===== src/rtl/multicycle_controller.sv =====
// multicycle_controller: sequencing FSM for the multi-cycle RV32I subset core.
// Steps each instruction through FETCH/DECODE/EXECUTE/MEMORY/WRITEBACK over a
// shared memory with a ready handshake, drives datapath strobes and ALU controls,
// and counts retired instructions.
module multicycle_controller #(
    parameter int CNT_W = 16
) (
    input  logic             clk,
    input  logic             rst,
    input  logic [6:0]       opcode,
    input  logic             zero,
    input  logic             mem_ready,
    output logic             pc_write,
    output logic             pc_src,
    output logic             ir_write,
    output logic             iord,
    output logic             memread,
    output logic             memwrite,
    output logic             alusrc,
    output logic             memtoreg,
    output logic             regwrite,
    output logic             branch,
    output logic [1:0]       aluop,
    output logic             illegal,
    output logic [2:0]       state,
    output logic [CNT_W-1:0] retired
);

    localparam logic [6:0] OP_RT  = 7'b0110011;
    localparam logic [6:0] OP_IT  = 7'b0010011;
    localparam logic [6:0] OP_LW  = 7'b0000011;
    localparam logic [6:0] OP_SW  = 7'b0100011;
    localparam logic [6:0] OP_BEQ = 7'b1100011;

    typedef enum logic [2:0] {
        S_FETCH     = 3'd0,
        S_DECODE    = 3'd1,
        S_EXECUTE   = 3'd2,
        S_MEMORY    = 3'd3,
        S_WRITEBACK = 3'd4,
        S_HALT      = 3'd5
    } state_t;

    state_t           state_q, state_d;
    logic [6:0]       opc_q, opc_d;
    logic             illegal_q, illegal_d;
    logic [CNT_W-1:0] retired_q, retired_d;

    logic retire_s;
    logic pc_write_s;
    logic ir_write_s;
    logic regwrite_s;
    logic memwrite_s;

    function automatic logic is_legal(input logic [6:0] op);
        case (op)
            OP_RT, OP_IT, OP_LW, OP_SW, OP_BEQ: is_legal = 1'b1;
            default:                            is_legal = 1'b0;
        endcase
    endfunction

    // State, latched opcode, sticky illegal flag and retired counter registers.
    always_ff @(posedge clk or posedge rst) begin
        if (rst) begin
            state_q   <= S_FETCH;
            opc_q     <= 7'd0;
            illegal_q <= 1'b0;
            retired_q <= '0;
        end else begin
            state_q   <= state_d;
            opc_q     <= opc_d;
            illegal_q <= illegal_d;
            retired_q <= retired_d;
        end
    end

    // Next-state logic and per-state datapath controls; later states decode opc_q.
    always_comb begin
        state_d    = state_q;
        opc_d      = opc_q;
        illegal_d  = illegal_q;
        retire_s   = 1'b0;
        pc_write_s = 1'b0;
        pc_src     = 1'b0;
        ir_write_s = 1'b0;
        iord       = 1'b0;
        memread    = 1'b0;
        memwrite_s = 1'b0;
        alusrc     = 1'b0;
        memtoreg   = 1'b0;
        regwrite_s = 1'b0;
        branch     = 1'b0;
        aluop      = 2'b00;
        case (state_q)
            S_FETCH: begin
                memread = 1'b1;
                if (mem_ready) begin
                    ir_write_s = 1'b1;
                    pc_write_s = 1'b1;
                    state_d    = S_DECODE;
                end else begin
                    state_d = S_FETCH;
                end
            end
            S_DECODE: begin
                opc_d = opcode;
                if (is_legal(opcode)) begin
                    state_d = S_EXECUTE;
                end else begin
                    illegal_d = 1'b1;
                    state_d   = S_HALT;
                end
            end
            S_EXECUTE: begin
                case (opc_q)
                    OP_RT: begin
                        aluop   = 2'b10;
                        state_d = S_WRITEBACK;
                    end
                    OP_IT: begin
                        alusrc  = 1'b1;
                        state_d = S_WRITEBACK;
                    end
                    OP_LW, OP_SW: begin
                        alusrc  = 1'b1;
                        state_d = S_MEMORY;
                    end
                    OP_BEQ: begin
                        aluop      = 2'b01;
                        branch     = 1'b1;
                        pc_src     = 1'b1;
                        pc_write_s = zero;
                        retire_s   = 1'b1;
                        state_d    = S_FETCH;
                    end
                    default: begin
                        illegal_d = 1'b1;
                        state_d   = S_HALT;
                    end
                endcase
            end
            S_MEMORY: begin
                // Address select and ALU controls held steady for the whole wait.
                iord   = 1'b1;
                alusrc = 1'b1;
                case (opc_q)
                    OP_LW: begin
                        memread = 1'b1;
                        if (mem_ready) begin
                            state_d = S_WRITEBACK;
                        end else begin
                            state_d = S_MEMORY;
                        end
                    end
                    OP_SW: begin
                        memwrite_s = 1'b1;
                        if (mem_ready) begin
                            retire_s = 1'b1;
                            state_d  = S_FETCH;
                        end else begin
                            state_d = S_MEMORY;
                        end
                    end
                    default: begin
                        illegal_d = 1'b1;
                        state_d   = S_HALT;
                    end
                endcase
            end
            S_WRITEBACK: begin
                regwrite_s = 1'b1;
                memtoreg   = (opc_q == OP_LW);
                retire_s   = 1'b1;
                state_d    = S_FETCH;
            end
            S_HALT: begin
                illegal_d = 1'b1;
                state_d   = S_HALT;
            end
            default: begin
                illegal_d = 1'b1;
                state_d   = S_HALT;
            end
        endcase
        if (retire_s) begin
            retired_d = retired_q + CNT_W'(1);
        end else begin
            retired_d = retired_q;
        end
    end

    // Write-type strobes are gated by reset so they drop immediately on rst.
    assign ir_write = ir_write_s & ~rst;
    assign pc_write = pc_write_s & ~rst;
    assign regwrite = regwrite_s & ~rst;
    assign memwrite = memwrite_s & ~rst;
    assign illegal  = illegal_q;
    assign state    = state_q;
    assign retired  = retired_q;

endmodule

===== config.mk =====
export PLATFORM = ihp-sg13g2
export DESIGN_NAME = multicycle_controller
export DESIGN_NICKNAME = d
export VERILOG_FILES = /design/src/rtl/multicycle_controller.sv
export SDC_FILE = /design/constraint.sdc
export NUM_CORES = 1
export LEC_CHECK = 0
export BUFFER_PORTS_ARGS = -buffer_cell sg13g2_buf_2
export CORE_MARGIN = 24
export CORE_UTILIZATION = 58
export DETAILED_ROUTE_END_ITERATION = 8
export PLACE_DENSITY = 0.87
export SETUP_SLACK_MARGIN = 0.02
export SLEW_MARGIN = 20
export SYNTH_ARGS = -nofsm -noshare
export SYNTH_HDL_FRONTEND = slang
export SYNTH_SLANG_ARGS = --single-unit

===== constraint.sdc =====
create_clock -name clk -period 1.8 [get_ports clk]
set_input_delay 0.36 -clock clk [delete_from_list [all_inputs] [get_ports clk]]
set_output_delay 0.36 -clock clk [all_outputs]
set_load 0.05 [all_outputs]

===== ihp-sg13g2_excerpts/config.mk =====
# Excerpt of ihp-sg13g2/config.mk
# A value set with ?= is a default, which the design's own settings replace.
export DONT_USE_CELLS += \
sg13g2_lgcp_1 \
sg13g2_sighold \
sg13g2_slgcp_1 \
sg13g2_dfrbp_2
export CORE_MARGIN ?= 17.5
export PLACE_DENSITY ?= 0.65
export MIN_ROUTING_LAYER    ?= Metal2
export MAX_ROUTING_LAYER    ?= Metal5

===== ihp-sg13g2_excerpts/tech.lef =====
# Excerpt of ihp-sg13g2/lef/sg13g2_tech.lef
LAYER Metal2
  TYPE ROUTING ;
  DIRECTION VERTICAL ;
  PITCH 0.48 ;
  WIDTH 0.20 ;
END Metal2
LAYER Metal3
  TYPE ROUTING ;
  DIRECTION HORIZONTAL ;
  PITCH 0.42 ;
  WIDTH 0.20 ;
END Metal3
LAYER Metal4
  TYPE ROUTING ;
  DIRECTION VERTICAL ;
  PITCH 0.48 ;
  WIDTH 0.20 ;
END Metal4
LAYER Metal5
  TYPE ROUTING ;
  DIRECTION HORIZONTAL ;
  PITCH 0.42 ;
  WIDTH 0.20 ;
END Metal5
# Excerpt of ihp-sg13g2/lef/sg13g2_stdcell.lef
SITE CoreSite
  CLASS CORE ;
  SIZE 0.48 BY 3.78 ;
END CoreSite

===== ihp-sg13g2_excerpts/setRC.tcl =====
# Excerpt of ihp-sg13g2/setRC.tcl
# Resistance in kohm and capacitance in pF, per um of wire. Final timing uses extracted values instead.
set_layer_rc -layer Metal2 -resistance 2.53519E-03 -capacitance 1.69121E-04
set_layer_rc -layer Metal3 -resistance 1.54329E-03 -capacitance 1.82832E-04
set_layer_rc -layer Metal4 -resistance 6.31424E-04 -capacitance 1.66454E-04
set_layer_rc -layer Metal5 -resistance 6.84051E-04 -capacitance 8.57431E-05
set_wire_rc -signal -resistance 2.07259E-03 -capacitance 1.73072E-04
set_wire_rc -clock -resistance 2.48603E-03 -capacitance 1.44812E-04

===== ihp-sg13g2_excerpts/cells.lib =====
/* Excerpt of the cell library that the flow read, with its values unchanged. Cells: for some kinds
   of gate, the type with the most instances after synthesis of run 1. Some cells of the worst setup
   path after layout of run 1 are included. Some of that path's arcs have their delay table, with
   only the index points near the path's slews and loads. The other tables are samples, cut to their
   first index points. Everything else is left out. */
/* ihp-sg13g2/lib/sg13g2_stdcell_typ_1p20V_25C.lib */
library (sg13g2_stdcell_typ_1p20V_25C) {
  delay_model : table_lookup;
  capacitive_load_unit (1,pf);
  leakage_power_unit : "1pW";
  time_unit : "1ns";
  voltage_unit : "1V";
  nom_temperature : 25;
  nom_voltage : 1.2;
  operating_conditions (sg13g2_stdcell_typ_1p20V_25C) {
    process : 1;
    temperature : 25;
    voltage : 1.2;
  }
  lu_table_template (TIMING_DELAY_7x7ds1) {
    variable_1 : input_net_transition;
    variable_2 : total_output_net_capacitance;
  }
  power_lut_template (passive_POWER_7x1ds1) {
    variable_1 : input_transition_time;
  }
  cell (sg13g2_a21oi_1) {
    area : 9.072;
    cell_leakage_power : 114.477;
    pin (Y) {
      direction : "output";
      function : "!((A1*A2)+B1)";
      max_capacitance : 0.3;
    }
    pin (A1) {
      direction : "input";
      capacitance : 0.00301392;
    }
    pin (A2) {
      direction : "input";
      capacitance : 0.00304949;
    }
    pin (B1) {
      direction : "input";
      capacitance : 0.00287829;
    }
  }
  cell (sg13g2_and2_1) {
    area : 9.072;
    pin (X) {
      direction : "output";
      function : "(A*B)";
      max_capacitance : 0.3;
      timing () {
        related_pin : "A";
        timing_sense : positive_unate;
        timing_type : combinational;
        cell_rise (TIMING_DELAY_7x7ds1) {
          index_1 ("0.0966, 0.174");
          index_2 ("0.001, 0.0234");
          values ( \
            "0.0984872, 0.168245", \
            "0.119611, 0.190195" \
          );
        }
      }
    }
    pin (A) {
      direction : "input";
      capacitance : 0.00254256;
    }
    pin (B) {
      direction : "input";
      capacitance : 0.00253612;
    }
  }
  cell (sg13g2_buf_2) {
    area : 9.072;
    pin (X) {
      direction : "output";
      function : "A";
      max_capacitance : 0.6;
      timing () {
        related_pin : "A";
        timing_sense : positive_unate;
        timing_type : combinational;
        cell_rise (TIMING_DELAY_7x7ds1) {
          index_1 ("0.0186, 0.0966");
          index_2 ("0.001, 0.0468, 0.078");
          values ( \
            "0.0560683, 0.126202, 0.169967", \
            "0.0935084, 0.164723, 0.20844" \
          );
        }
      }
    }
    pin (A) {
      direction : "input";
      capacitance : 0.00261926;
    }
  }
  cell (sg13g2_dfrbpq_1) {
    area : 48.9888;
    cell_leakage_power : 510.516;
    pin (Q) {
      direction : "output";
      function : "IQ";
      max_capacitance : 0.3;
      timing () {
        related_pin : "CLK";
        timing_sense : non_unate;
        timing_type : rising_edge;
        cell_rise (TIMING_DELAY_7x7ds1) {
          index_1 ("0.0186, 0.0966, 0.174");
          index_2 ("0.0234, 0.039, 0.0648");
          values ( \
            "0.221556, 0.264872, 0.336742", \
            "0.259702, 0.303134, 0.374646", \
            "0.28525, 0.328671, 0.400172" \
          );
        }
      }
    }
    pin (CLK) {
      direction : "input";
      capacitance : 0.00276968;
      internal_power () {
        rise_power (passive_POWER_7x1ds1) {
          index_1 ("0.0186, 0.0966");
          values ( \
            "0.0110468, 0.0106605" \
          );
        }
      }
    }
    pin (D) {
      direction : "input";
      capacitance : 0.00141962;
    }
    pin (RESET_B) {
      direction : "input";
      capacitance : 0.00508666;
    }
    ff (IQ,IQN) {
      clear : "RESET_B'";
      clocked_on : "CLK";
      next_state : "D";
    }
  }
  cell (sg13g2_inv_1) {
    area : 5.4432;
    cell_leakage_power : 63.0032;
    pin (Y) {
      direction : "output";
      function : "!(A)";
      max_capacitance : 0.3;
    }
    pin (A) {
      direction : "input";
      capacitance : 0.00286745;
    }
  }
  cell (sg13g2_nand3_1) {
    area : 9.072;
    cell_leakage_power : 87.1848;
    pin (Y) {
      direction : "output";
      function : "!(A*B*C)";
      max_capacitance : 0.3;
      timing () {
        related_pin : "C";
        timing_sense : negative_unate;
        timing_type : combinational;
        cell_fall (TIMING_DELAY_7x7ds1) {
          index_1 ("0.0186, 0.0966");
          index_2 ("0.001, 0.0234");
          values ( \
            "0.0571511, 0.192513", \
            "0.0828929, 0.223763" \
          );
        }
      }
    }
    pin (A) {
      direction : "input";
      capacitance : 0.00287977;
    }
    pin (B) {
      direction : "input";
      capacitance : 0.00300949;
    }
    pin (C) {
      direction : "input";
      capacitance : 0.00297917;
    }
  }
  cell (sg13g2_nand3b_1) {
    area : 12.7008;
    pin (Y) {
      direction : "output";
      function : "!(!A_N*B*C)";
      max_capacitance : 0.3;
      timing () {
        related_pin : "C";
        timing_sense : negative_unate;
        timing_type : combinational;
        cell_fall (TIMING_DELAY_7x7ds1) {
          index_1 ("0.0966, 0.174");
          index_2 ("0.001, 0.0234");
          values ( \
            "0.0852217, 0.226951", \
            "0.10193, 0.253028" \
          );
        }
      }
    }
    pin (A_N) {
      direction : "input";
      capacitance : 0.00222256;
    }
    pin (B) {
      direction : "input";
      capacitance : 0.00297309;
    }
    pin (C) {
      direction : "input";
      capacitance : 0.00298984;
    }
  }
  cell (sg13g2_nor3_1) {
    area : 9.072;
    pin (Y) {
      direction : "output";
      function : "!(A+B+C)";
      max_capacitance : 0.3;
      timing () {
        related_pin : "A";
        timing_sense : negative_unate;
        timing_type : combinational;
        cell_rise (TIMING_DELAY_7x7ds1) {
          index_1 ("0.0966, 0.174, 0.3294");
          index_2 ("0.001, 0.0234, 0.039");
          values ( \
            "0.10234, 0.302984, 0.439952", \
            "0.117871, 0.324683, 0.461865", \
            "0.138629, 0.36402, 0.503558" \
          );
        }
      }
    }
    pin (A) {
      direction : "input";
      capacitance : 0.00301098;
    }
    pin (B) {
      direction : "input";
      capacitance : 0.00302226;
    }
    pin (C) {
      direction : "input";
      capacitance : 0.00289876;
    }
  }
  cell (sg13g2_xor2_1) {
    area : 14.5152;
    cell_leakage_power : 184.817;
    pin (X) {
      direction : "output";
      function : "(A^B)";
      max_capacitance : 0.3;
    }
    pin (A) {
      direction : "input";
      capacitance : 0.00574527;
    }
    pin (B) {
      direction : "input";
      capacitance : 0.00513561;
    }
  }
}

[The excerpt's cells in the synthesized netlist of run 1]
Cells by type
  dfrbpq_1: count 27, area 1322.7 um2
  xor2_1: count 14, area 203.2 um2
  nand3_1: count 14, area 127.0 um2
  a21oi_1: count 11, area 99.8 um2
  inv_1: count 11, area 59.9 um2
  nor3_1: count 8, area 72.6 um2
  and2_1: count 4, area 36.3 um2
  nand3b_1: count 1, area 12.7 um2
  types not in the excerpt (21): count 78, area 836.4 um2
  total: count 168, area 2770.5 um2

[Cell delays on the worst setup path of the routed design of run 1]
Extracted parasitics: loads include the wires, and delays are computed at the effective capacitance, not at the whole load.
Start of the path
  kind: reg-to-output
  launch clock arrival: 0.2146 ns
Arcs
  dfrbpq_1: pins CLK to Q, edges rise to rise, wire delay to the input 0.0000 ns, input slew 0.0844 ns, fanout 5, output load 0.0290 pF, cell delay 0.2687 ns
  nand3b_1: pins C to Y, edges rise to fall, wire delay to the input 0.0008 ns, input slew 0.1232 ns, fanout 3, output load 0.0145 pF, cell delay 0.1782 ns
  nor3_1: pins A to Y, edges fall to rise, wire delay to the input 0.0002 ns, input slew 0.1454 ns, fanout 2, output load 0.0078 pF, cell delay 0.1738 ns
  and2_1: pins A to X, edges rise to rise, wire delay to the input 0.0001 ns, input slew 0.1362 ns, fanout 4, output load 0.0204 pF, cell delay 0.1697 ns
  nand3_1: pins C to Y, edges rise to fall, wire delay to the input 0.0002 ns, input slew 0.0940 ns, fanout 1, output load 0.0034 pF, cell delay 0.0973 ns
  nand2b_1: pins B to Y, edges fall to rise, wire delay to the input 0.0000 ns, input slew 0.0784 ns, fanout 1, output load 0.0035 pF, cell delay 0.0548 ns
  buf_2: pins A to X, edges rise to rise, wire delay to the input 0.0000 ns, input slew 0.0401 ns, fanout 1, output load 0.0555 pF, cell delay 0.1485 ns
End of the path
  arrival time: 1.3079 ns
  required time: 1.4400 ns
  path slack: 0.1321 ns

==> results_dict.tcl, run 1 <==
set metrics [dict create \
    die_x_um 117.1 \
    endpoint_kind "output port" \
    die_height_um 117.1 \
    synth_cell_type_count 29 \
    rsz0062_at_grt "true" \
    initial_core_util 0.6281 \
    post-route-util 0.7302 \
    cts_inserted_buffers 5 \
    taps 0 \
    final-instance-count-excl-fill 222 \
    synth_seq_cells 27 \
    pre_cts_ws_ps 228.1 \
    cp.arrival_ps 1310 \
    synth_seq_area_share 0.4774 \
    worstPathMaxFanout 5 \
    run_status "finished, final reports clean" \
    grtUsageTotal 0.06018 \
    worst-path-stages 6 \
    drv_fanout 0 \
    startpoint "opc_q[6]$_DFFE_PP0P_" \
    drive_gt1_frac 0.2838 \
    leakagePower_nw 92.21 \
    ios 43 \
    crit_chain "nand3b_1 -> nor3_1 -> and2_1 -> nand3_1 -> nand2b_1 -> buf_2" \
    syn_area_per_cell_um2 16.49 \
    clock-skew-final_ps 16.22 \
    rows 17 \
    seqPwrFrac 0.787 \
    crit_type "reg2out" \
    ir_drop_v 0.003541 \
    crit_buf_inv 1 \
    tightestPinTransition_ps 628.9 \
    dp.cells 213 \
    power.internal_w 0.0008064 \
    fmax_ghz 0.5996 \
    reg2reg_slack_ps 160 \
    setup_viol 0 \
    critPathTopFamily "simple AND/OR/NAND/NOR gates" \
    finalCritPeriodShare 0.9266 \
    clkTransAtPathRegs_ps 80 \
    clockBufferDepth 2 \
    r2r-end "retired[14]$_DFFE_PP0P_" \
    grt_pass1_vias 1380 \
    crit_end "pc_write" \
    drc_errors 0 \
    power_density_nw_per_um2 292.5 \
    maxSlewHeadroom 0.7492 \
    wl_um 5906 \
    htree_levels 2 \
    cpPeakStageDelay_ps 270 \
    diodes 0 \
    dr_total_vias 1377 \
    grt_pass1_wl_um 9007 \
    gp_congestion 0.5139 \
    pwr-share-comb 0.024 \
    syn-instance-count 168 \
    maxCapViolCount 0 \
    dr.pass1.iters 4 \
    cp-start-kind "register" \
    r2r_start "state[2]$_DFF_PP0_" \
    p_sw_frac 0.1439 \
    layout_min_cycle_time_ps 1668 \
    final_nets 234 \
    wl_per_cell_um 26.60 \
    tritoncts "done" \
    port_buffers 42 \
    synth_area_um2 2771 \
    critPathSlowestCell "dfrbpq_1" \
    dp_hpwl_um 4697 \
    core_area_um2 4411 \
    fin_ws_ps 132.1 \
    p_sw_w 0.0001356 \
    hold_violations 0 \
    required_ps 1440 \
    routed_via_density 6.203 \
    grt_overflow_total 0 \
    holdBufCountCts 0 \
    fin_setup_tns_ps 0 \
    r2r_cells 6 \
    slew_viol_final 0 \
    antenna_found_initial 0 \
    drt_iter0_drc 99 \
    yosysWarnings 1 \
    clock_latency_ps 210 \
    cts.sinks 27 \
    hold_path_class "reg2reg" \
    die_area_um2 13720 \
    grt_max_degree 9 \
    ant_nets 0 \
    area_delta_synth_final_pct 16.24 \
    root_buffer "buf_2" \
    clockPowerShare 0.189 \
    finalPower_w 0.0009421 \
    syn_nets 179 \
]
==> area by class of cell <==
class	instances	area, um^2
clock buffer	5	45.36
timing repair buffer	56	482.6
sequential	27	1323
clock inverter	1	5.443
inverter	12	67.13
fill	205	1190
multi-input combinational	121	1297
==> metrics by stage <==
stage | cell area [um^2] | hold WS [ps]
2_1_floorplan | 2778 | 296.9
3_3_place_gp | 3143 | 266.3
3_5_place_dp | 3143 | 274.0
4_1_cts | 3193 | 292.4
5_1_grt | 3221 | 280.2
6_report | 3221 | 292.2
==> cell families after synthesis <==
kind of cell / after synthesis / synth area share
buf+inv: 20 / 0.05894
simple gates: 72 / 0.2397
xor+xnor: 14 / 0.07335
flops: 27 / 0.4774
compound gates: 30 / 0.1172
mux: 5 / 0.03340
==> synth_stat cells <==
library cell  instances  area share
buf_8                 1      0.0085
nor2_1               10       0.026
a21oi_1              11       0.036
o21ai_1               8       0.026
nor4_1                1      0.0039
nor4_2                1      0.0079
buf_4                 3       0.016
nor3_1                8       0.026
dfrbpq_1             27        0.48
inv_2                 1      0.0026
buf_1                 4       0.010
a22oi_1               2      0.0078
nand2_2               1      0.0039
a21oi_2               9       0.047
and2_1                4       0.013
and3_1                2      0.0092
or2_1                 2      0.0065
or2_2                 1      0.0039
inv_1                11       0.022
nand3b_1              1      0.0046
mux2_1                4       0.026
nand2b_1              3      0.0098
nand4_1               5       0.020
xor2_1               14       0.073
nand3_1              14       0.046
nand2_1              14       0.037
mux2_2                1      0.0072
and4_1                3       0.016
nor2b_1               2      0.0065
==> power by group through the flow <==
stage	Sequential, W	Clock (W)	Combinational (W)
final	0.000741	0.000178	0.0000230
after global routing	0.000739	0.000204	0.0000252
after CTS	0.000741	0.000182	0.0000229
after detailed placement	0.000756	0	0.0000225
after global placement	0.000756	0	0.0000218
after floorplan	0.000756	0	0.00000859
==> sequential cells by signal, indices dropped and copies added, names as in the netlist <==
register and cells:
retired 16, state 3, opc_q 7, illegal 1
==> placed cells by master (no fill, tap or decap), drive strengths merged <==
cell type,instances
nor2b,2
nor3,8
nor4,2
o21ai,8
nand2,15
nand3,14
a22oi,2
dfrbpq,27
a21oi,20
nand4,5
nor2,10
and3,2
mux2,5
nand3b,1
or2,3
and4,3
and2,4
inv,13
nand2b,3
buf,61
xor2,14
==> routing by layer <==
metal   up-vias  routed length [um]  GRT usage
Metal4        0                 203   0.002369
Metal2      627                3121     0.1506
Metal3       46                2581    0.09454
Metal1      704                   -          -
Metal5        -                   0          0
==> worst min-delay path by stage <==
stage                       startpoint                 endpoint  slack, ps  depth (start not counted)
5_1_grt                      opcode[6]     opc_q[6]$_DFFE_PP0P_        280                          3
6_report       retired[15]$_DFFE_PP0P_  retired[15]$_DFFE_PP0P_        290                          1
4_1_cts        retired[15]$_DFFE_PP0P_  retired[15]$_DFFE_PP0P_        290                          1
3_5_place_dp   retired[15]$_DFFE_PP0P_  retired[15]$_DFFE_PP0P_        270                          1
2_1_floorplan     opc_q[3]$_DFFE_PP0P_     opc_q[3]$_DFFE_PP0P_        300                          1
3_3_place_gp   retired[15]$_DFFE_PP0P_  retired[15]$_DFFE_PP0P_        270                          1
==> what timing repair did <==
item,4_1_cts,5_1_grt
setup endpoints to repair,0,2
gates resized for setup,0,1
setup buffers,0,3
No activity file was read; power rests on OpenSTA's default activity.
==> inputs of run 2 (changes only) <==
--- a/config.mk
+++ b/config.mk
@@ -10,7 +10,7 @@
 export CORE_UTILIZATION = 58
 export DETAILED_ROUTE_END_ITERATION = 8
 export PLACE_DENSITY = 0.87
-export SETUP_SLACK_MARGIN = 0.02
+export SETUP_SLACK_MARGIN = 0.15
 export SLEW_MARGIN = 20
 export SYNTH_ARGS = -nofsm -noshare
 export SYNTH_HDL_FRONTEND = slang
==> results_dict.tcl, run 2 (synthesis gave the netlist of run 1 again) <==
set metrics [dict create \
    run_status "finished, final reports clean" \
    wl_um 6259 \
    diodes 0 \
    post-route-util 0.7618 \
    drc_errors 0 \
    required_ps 1440 \
    hold_path_class "reg2reg" \
    cp-start-kind "register" \
    gp_congestion 0.5146 \
    largest_reg_flops 16 \
    core_area_um2 4411 \
    layout_commonest_cell "buf_2" \
    fin_setup_tns_ps 0 \
    startpoint "opc_q[2]$_DFFE_PP0P_" \
    cp.arrival_ps 1230 \
    root_buffer "buf_2" \
    setup_viol 0 \
    fmax_ghz 0.6290 \
    grtUsageTotal 0.06026 \
    clockBufferDepth 2 \
    worstPathMaxFanout 4 \
    clock_latency_ps 220 \
    cts.sinks 27 \
    slew_viol_final 0 \
    holdWs_ps 285.4 \
    ios 43 \
    maxSlewHeadroom 0.7612 \
    grt_overflow_total 0 \
    tritoncts "done" \
    clkTransAtPathRegs_ps 70 \
    grt_max_degree 9 \
    crit_chain "or2_1 -> nor4_2 -> buf_2 -> nand4_1 -> a21oi_2 -> buf_8" \
    cts_inserted_buffers 5 \
    clock-skew-final_ps 16.76 \
    leakagePower_nw 87.59 \
    die_area_um2 13720 \
    hold_violations 0 \
    endpoint_kind "output port" \
    critPathSlowestCell "dfrbpq_1" \
    maxCapViolCount 0 \
    ir_drop_v 0.002753 \
    grt_pass1_vias 1431 \
    ant_nets 0 \
    antenna_found_initial 0 \
    routed_via_density 6.286 \
    die_height_um 117.1 \
    dr_total_vias 1471 \
    cpPeakStageDelay_ps 200 \
    taps 0 \
    port_buffers 42 \
    dr.pass1.iters 4 \
    wl_per_cell_um 26.75 \
    finalCritPeriodShare 0.8832 \
    initial_core_util 0.6281 \
    layout_min_cycle_time_ps 1590 \
    tightestPinTransition_ps 598.8 \
    drive_gt1_frac 0.3162 \
    area_delta_synth_final_pct 21.28 \
    crit_buf_inv 2 \
    fill_cells 192 \
    critPathTopFamily "simple AND/OR/NAND/NOR gates" \
    final_cell_mix "buf_2, dfrbpq_1, buf_1, xor2_1, nand3_1" \
    r2r_start "opc_q[5]$_DFFE_PP0P_" \
    min_from "retired[15]$_DFFE_PP0P_" \
    drv_fanout 0 \
    crit_type "reg2out" \
    dp_hpwl_um 4792 \
    power_density_nw_per_um2 280.9 \
    final_nets 246 \
    rsz0062_at_grt "false" \
    rows 17 \
    drt_iter0_drc 163 \
    grt_pass1_wl_um 9288 \
    die_x_um 117.1 \
    htree_levels 2 \
]
## run 2: cell types whose count changed in the layout (fill, tap and decap cells not counted), sizes merged
cell	change
buf	+12
## run 2: where the power goes
| part | internal (W) | switching, W | total, W |
|---|---|---|---|
| Clock | 0.0000578 | 0.000122 | 0.000180 |
| Sequential | 0.000741 | 0 | 0.000741 |
| Combinational | 0.00000775 | 0.0000149 | 0.0000226 |
| Total | 0.000807 | 0.000137 | 0.000944 |
## run 2: worst paths after layout
path | endpoint | slack, ps | cells past startpoint
max in group asynchronous | opc_q[2]$_DFFE_PP0P_ | 720 | 4
min in group asynchronous | retired[14]$_DFFE_PP0P_ | 520 | 2
worst max register to register | retired[15]$_DFFE_PP0P_ | 350 | 7
worst min-delay path | retired[15]$_DFFE_PP0P_ | 290 | 1
worst min register to register | retired[15]$_DFFE_PP0P_ | 290 | 1
worst max-delay path | memread | 210 | 6
## run 2: per-layer routing
| layer | part of all wire | GRT usage | up-vias | wire length, um |
|---|---|---|---|---|
| Metal1 | - | - | 727 | - |
| Metal2 | 0.52 | 0.1563 | 668 | 3237 |
| Metal3 | 0.41 | 0.09143 | 70 | 2595 |
| Metal4 | 0.061 | 0.001015 | 6 | 380 |
| Metal5 | 0.0075 | 0 | - | 47 |
## run 2: timing repair
| action | 4_1_cts | 5_1_grt |
|---|---|---|
| cloned | 0 | 0 |
| hold buffers | 0 | 0 |
| setup endpoints to repair | 2 | 11 |
| setup buffers | 4 | 9 |
| pin swaps | 1 | 5 |
| resized for setup | 2 | 9 |
## run 2: metrics by stage
stage,power (W),instances,setup WS (ps),instance area [um^2]
after global routing,0.0009732,234,130.9,3360
after detailed placement,0.0007785,215,294.1,3161
after CTS,0.0009465,225,140.8,3250
after global placement,0.0007778,215,354.1,3161
after floorplan,0.0007650,168,214.6,2780
final,0.0009440,234,210.2,3360
## run 2: area by class of cell
class	instances	area (um^2)	area share
clock inverter	1	5.443	0.001620
multi-input combinational	121	1317	0.3920
clock buffer	5	45.36	0.01350
sequential	27	1326	0.3947
inverter	12	67.13	0.01998
timing repair buffer	68	598.8	0.1782
==> inputs of run 3 (changes only) <==
--- a/config.mk
+++ b/config.mk
@@ -5,11 +5,14 @@
 export SDC_FILE = /design/constraint.sdc
 export NUM_CORES = 1
 export LEC_CHECK = 0
+export ABC_AREA = 1
 export BUFFER_PORTS_ARGS = -buffer_cell sg13g2_buf_2
+export CAP_MARGIN = 0
 export CORE_MARGIN = 24
-export CORE_UTILIZATION = 58
+export CORE_UTILIZATION = 57
 export DETAILED_ROUTE_END_ITERATION = 8
 export PLACE_DENSITY = 0.87
+export RECOVER_POWER = 100
 export SETUP_SLACK_MARGIN = 0.15
 export SLEW_MARGIN = 20
 export SYNTH_ARGS = -nofsm -noshare
==> results_dict.tcl, run 3 <==
set metrics [dict create \
    run_status "finished, final reports clean" \
    worstPathMaxFanout 6 \
    r2r_cells 9 \
    p_sw_w 0.0001309 \
    htree_levels 2 \
    synth-compound-area-share 0.06202 \
    synth_xor_area_frac 0.07247 \
    endpoint_kind "output port" \
    synth_seq_cells 27 \
    cts.sinks 27 \
    crit_type "reg2out" \
    grt_pass1_vias 1250 \
    power.internal_w 0.0008372 \
    top_usage_layer "Metal2" \
    clock_latency_ps 210 \
    seqPwrFrac 0.785 \
    syn_nets 174 \
    area_delta_synth_final_pct 14.91 \
    synth_mux_area_frac 0.02997 \
    dr_total_vias 1274 \
    largest_reg_flops 16 \
    die_height_um 115.6 \
    finalPower_w 0.0009682 \
    setup_viol 0 \
    holdBufCountCts 0 \
    rows 17 \
    initial_core_util 0.6029 \
    cts_resized 0 \
    yosysWarnings 1 \
    clockBufferDepth 2 \
    cpPeakStageDelay_ps 220 \
    clockPowerShare 0.193 \
    dr.pass1.iters 4 \
    wl_um 5117 \
    slew_viol_final 0 \
    synth_seq_area_share 0.5080 \
    drive_gt1_frac 0.1284 \
    postLayoutCellArea_um2 2992 \
    ant_nets 0 \
    fmax_ghz 0.6234 \
    synth_cell_type_count 25 \
    final_cell_mix "buf_1, nand2_1, dfrbpq_1, inv_1, buf_2" \
    leakagePower_nw 96.53 \
    ir_drop_v 0.002534 \
    p_sw_frac 0.1352 \
    gp_congestion 0.4877 \
    rsz0062_at_grt "false" \
    crit_chain "inv_1 -> nand3_1 -> nor2_1 -> a21o_1 -> buf_1" \
    root_buffer "buf_2" \
    core_area_um2 4318 \
    layout_commonest_cell "buf_1" \
    cp-start-kind "register" \
    dp_hpwl_um 4325 \
    place_area_um2 2985 \
    synth-simple-area-share 0.2669 \
    finalCritPeriodShare 0.8912 \
    wl_metal3_um 1850 \
    port_buffers 42 \
    syn_area_per_cell_um2 15.97 \
    taps 0 \
    dp.cells 207 \
    pwr-share-comb 0.022 \
    cts_inserted_buffers 5 \
    routed_via_density 5.844 \
    clock-skew-final_ps 11.53 \
    hold-path-cell-count 1 \
    clkTransAtPathRegs_ps 80 \
    grt_overflow_total 0 \
    die_x_um 115.6 \
    diodes 0 \
    hold_violations 0 \
    synth_commonest_cells "dfrbpq_1, nand2_1, inv_1, nor2_1, nand3_1" \
    power_density_nw_per_um2 323.6 \
    grt_max_degree 9 \
    syn-instance-count 163 \
    synth_comb_area_leader "simple AND/OR/NAND/NOR gates" \
    maxSlewHeadroom 0.8258 \
    tritoncts "done" \
    final_nets 228 \
    metal3_usage 0.07128 \
    synth_area_um2 2604 \
    tightestPinTransition_ps 436.7 \
    use_metal4 0 \
    synth_most_common_cell "dfrbpq_1" \
    yosysTopAreaCell "dfrbpq_1" \
    yosys-top-cells-area "dfrbpq_1, nand2_1, xnor2_1" \
    synth_top_area_frac 0.5080 \
    fill_cells 219 \
    synthFlopType "dfrbpq_1" \
    wl_per_cell_um 23.47 \
    hold_path_class "reg2reg" \
    fin_setup_tns_ps 0 \
    wl_metal2_um 3097 \
    die_area_um2 13360 \
    metal4_length_um 169 \
    drt_iter0_drc 170 \
    drv_fanout 0 \
    maxCapViolCount 0 \
    ios 43 \
    grtUsageTotal 0.05428 \
    antenna_found_initial 0 \
    required_ps 1440 \
    grtUsagemetal2 0.1561 \
    drc_errors 0 \
    cts_setup_buffers 0 \
    cp.arrival_ps 1240 \
    grt_pass1_wl_um 8215 \
    final-instance-count-excl-fill 218 \
    critPathSlowestCell "dfrbpq_1" \
    layout_min_cycle_time_ps 1604 \
]
## run 3: cell types whose count changed in the layout (fill, tap and decap cells not counted), sizes merged, moves of 3 or more
| cell | before | now |
|---|---|---|
| buf | 73 | 58 |
| a21oi | 20 | 6 |
| nand2 | 15 | 28 |
| xor2 | 14 | 1 |
| xnor2 | 0 | 12 |
| inv | 13 | 19 |
| nor2 | 10 | 16 |
| and2 | 4 | 0 |
| nor2b | 2 | 6 |
| and4 | 3 | 0 |
| or2 | 3 | 0 |
## run 3: cells by family after synthesis
| logic type | count (synthesis) |
|---|---|
| compound gates | 17 |
| xor+xnor | 13 |
| buf+inv | 22 |
| flops | 27 |
| mux | 4 |
| simple gates | 80 |
## run 3: power groups by stage
stage	clock network (W)	registers (W)	logic, W
4_1_cts	0.000192	0.000760	0.0000214
3_3_place_gp	0	0.000776	0.0000201
5_1_grt	0.000216	0.000757	0.0000235
3_5_place_dp	0	0.000776	0.0000214
6_report	0.000187	0.000760	0.0000210
2_1_floorplan	0	0.000776	0.00000787
## run 3: worst paths after layout
| kind | from | end | slack (ps) |
|---|---|---|---|
| worst max-delay path | state[2]$_DFF_PP0_ | alusrc | 200 |
| worst min-delay path | retired[12]$_DFFE_PP0P_ | retired[12]$_DFFE_PP0P_ | 300 |
| worst max register to register | state[2]$_DFF_PP0_ | retired[7]$_DFFE_PP0P_ | 280 |
| worst min register to register | retired[12]$_DFFE_PP0P_ | retired[12]$_DFFE_PP0P_ | 300 |
| max in group asynchronous | rst | retired[6]$_DFFE_PP0P_ | 970 |
| min in group asynchronous | rst | state[1]$_DFF_PP0_ | 530 |
## run 3: per-layer routing
metal | vias to the layer above | part of all wire
Metal5 | - | 0
Metal4 | 0 | 0.033
Metal3 | 45 | 0.36
Metal2 | 573 | 0.61
Metal1 | 656 | -
## run 3: worst max-delay path: cells and delay by family (launching register included)
family                 cells  cell delay (ps)
buffers and inverters      2              330
AO/OA/AOI/OAI              1              130
flip-flops                 1              220
AND/OR/NAND/NOR            2              370
## run 3: area by class of cell
type,instances,area (um^2),share of cell area
Timing Repair Buffer,51,393.7,0.1316
Clock buffer,7,59.88,0.02001
Inverter,18,99.79,0.03335
Sequential cell,27,1325,0.4427
Clock inverter,1,5.443,0.001819
Multi-Input combinational cell,114,1109,0.3705
## run 3: through the flow
step,util,setup slack (ps),hold slack [ps]
2_1_floorplan,-,178.0,290.2
3_3_place_gp,0.6912,497.1,275.8
3_5_place_dp,0.6912,430.4,281.0
4_1_cts,0.7063,205.2,301.4
5_1_grt,0.6929,81.98,299.0
6_report,0.6929,195.9,295.1
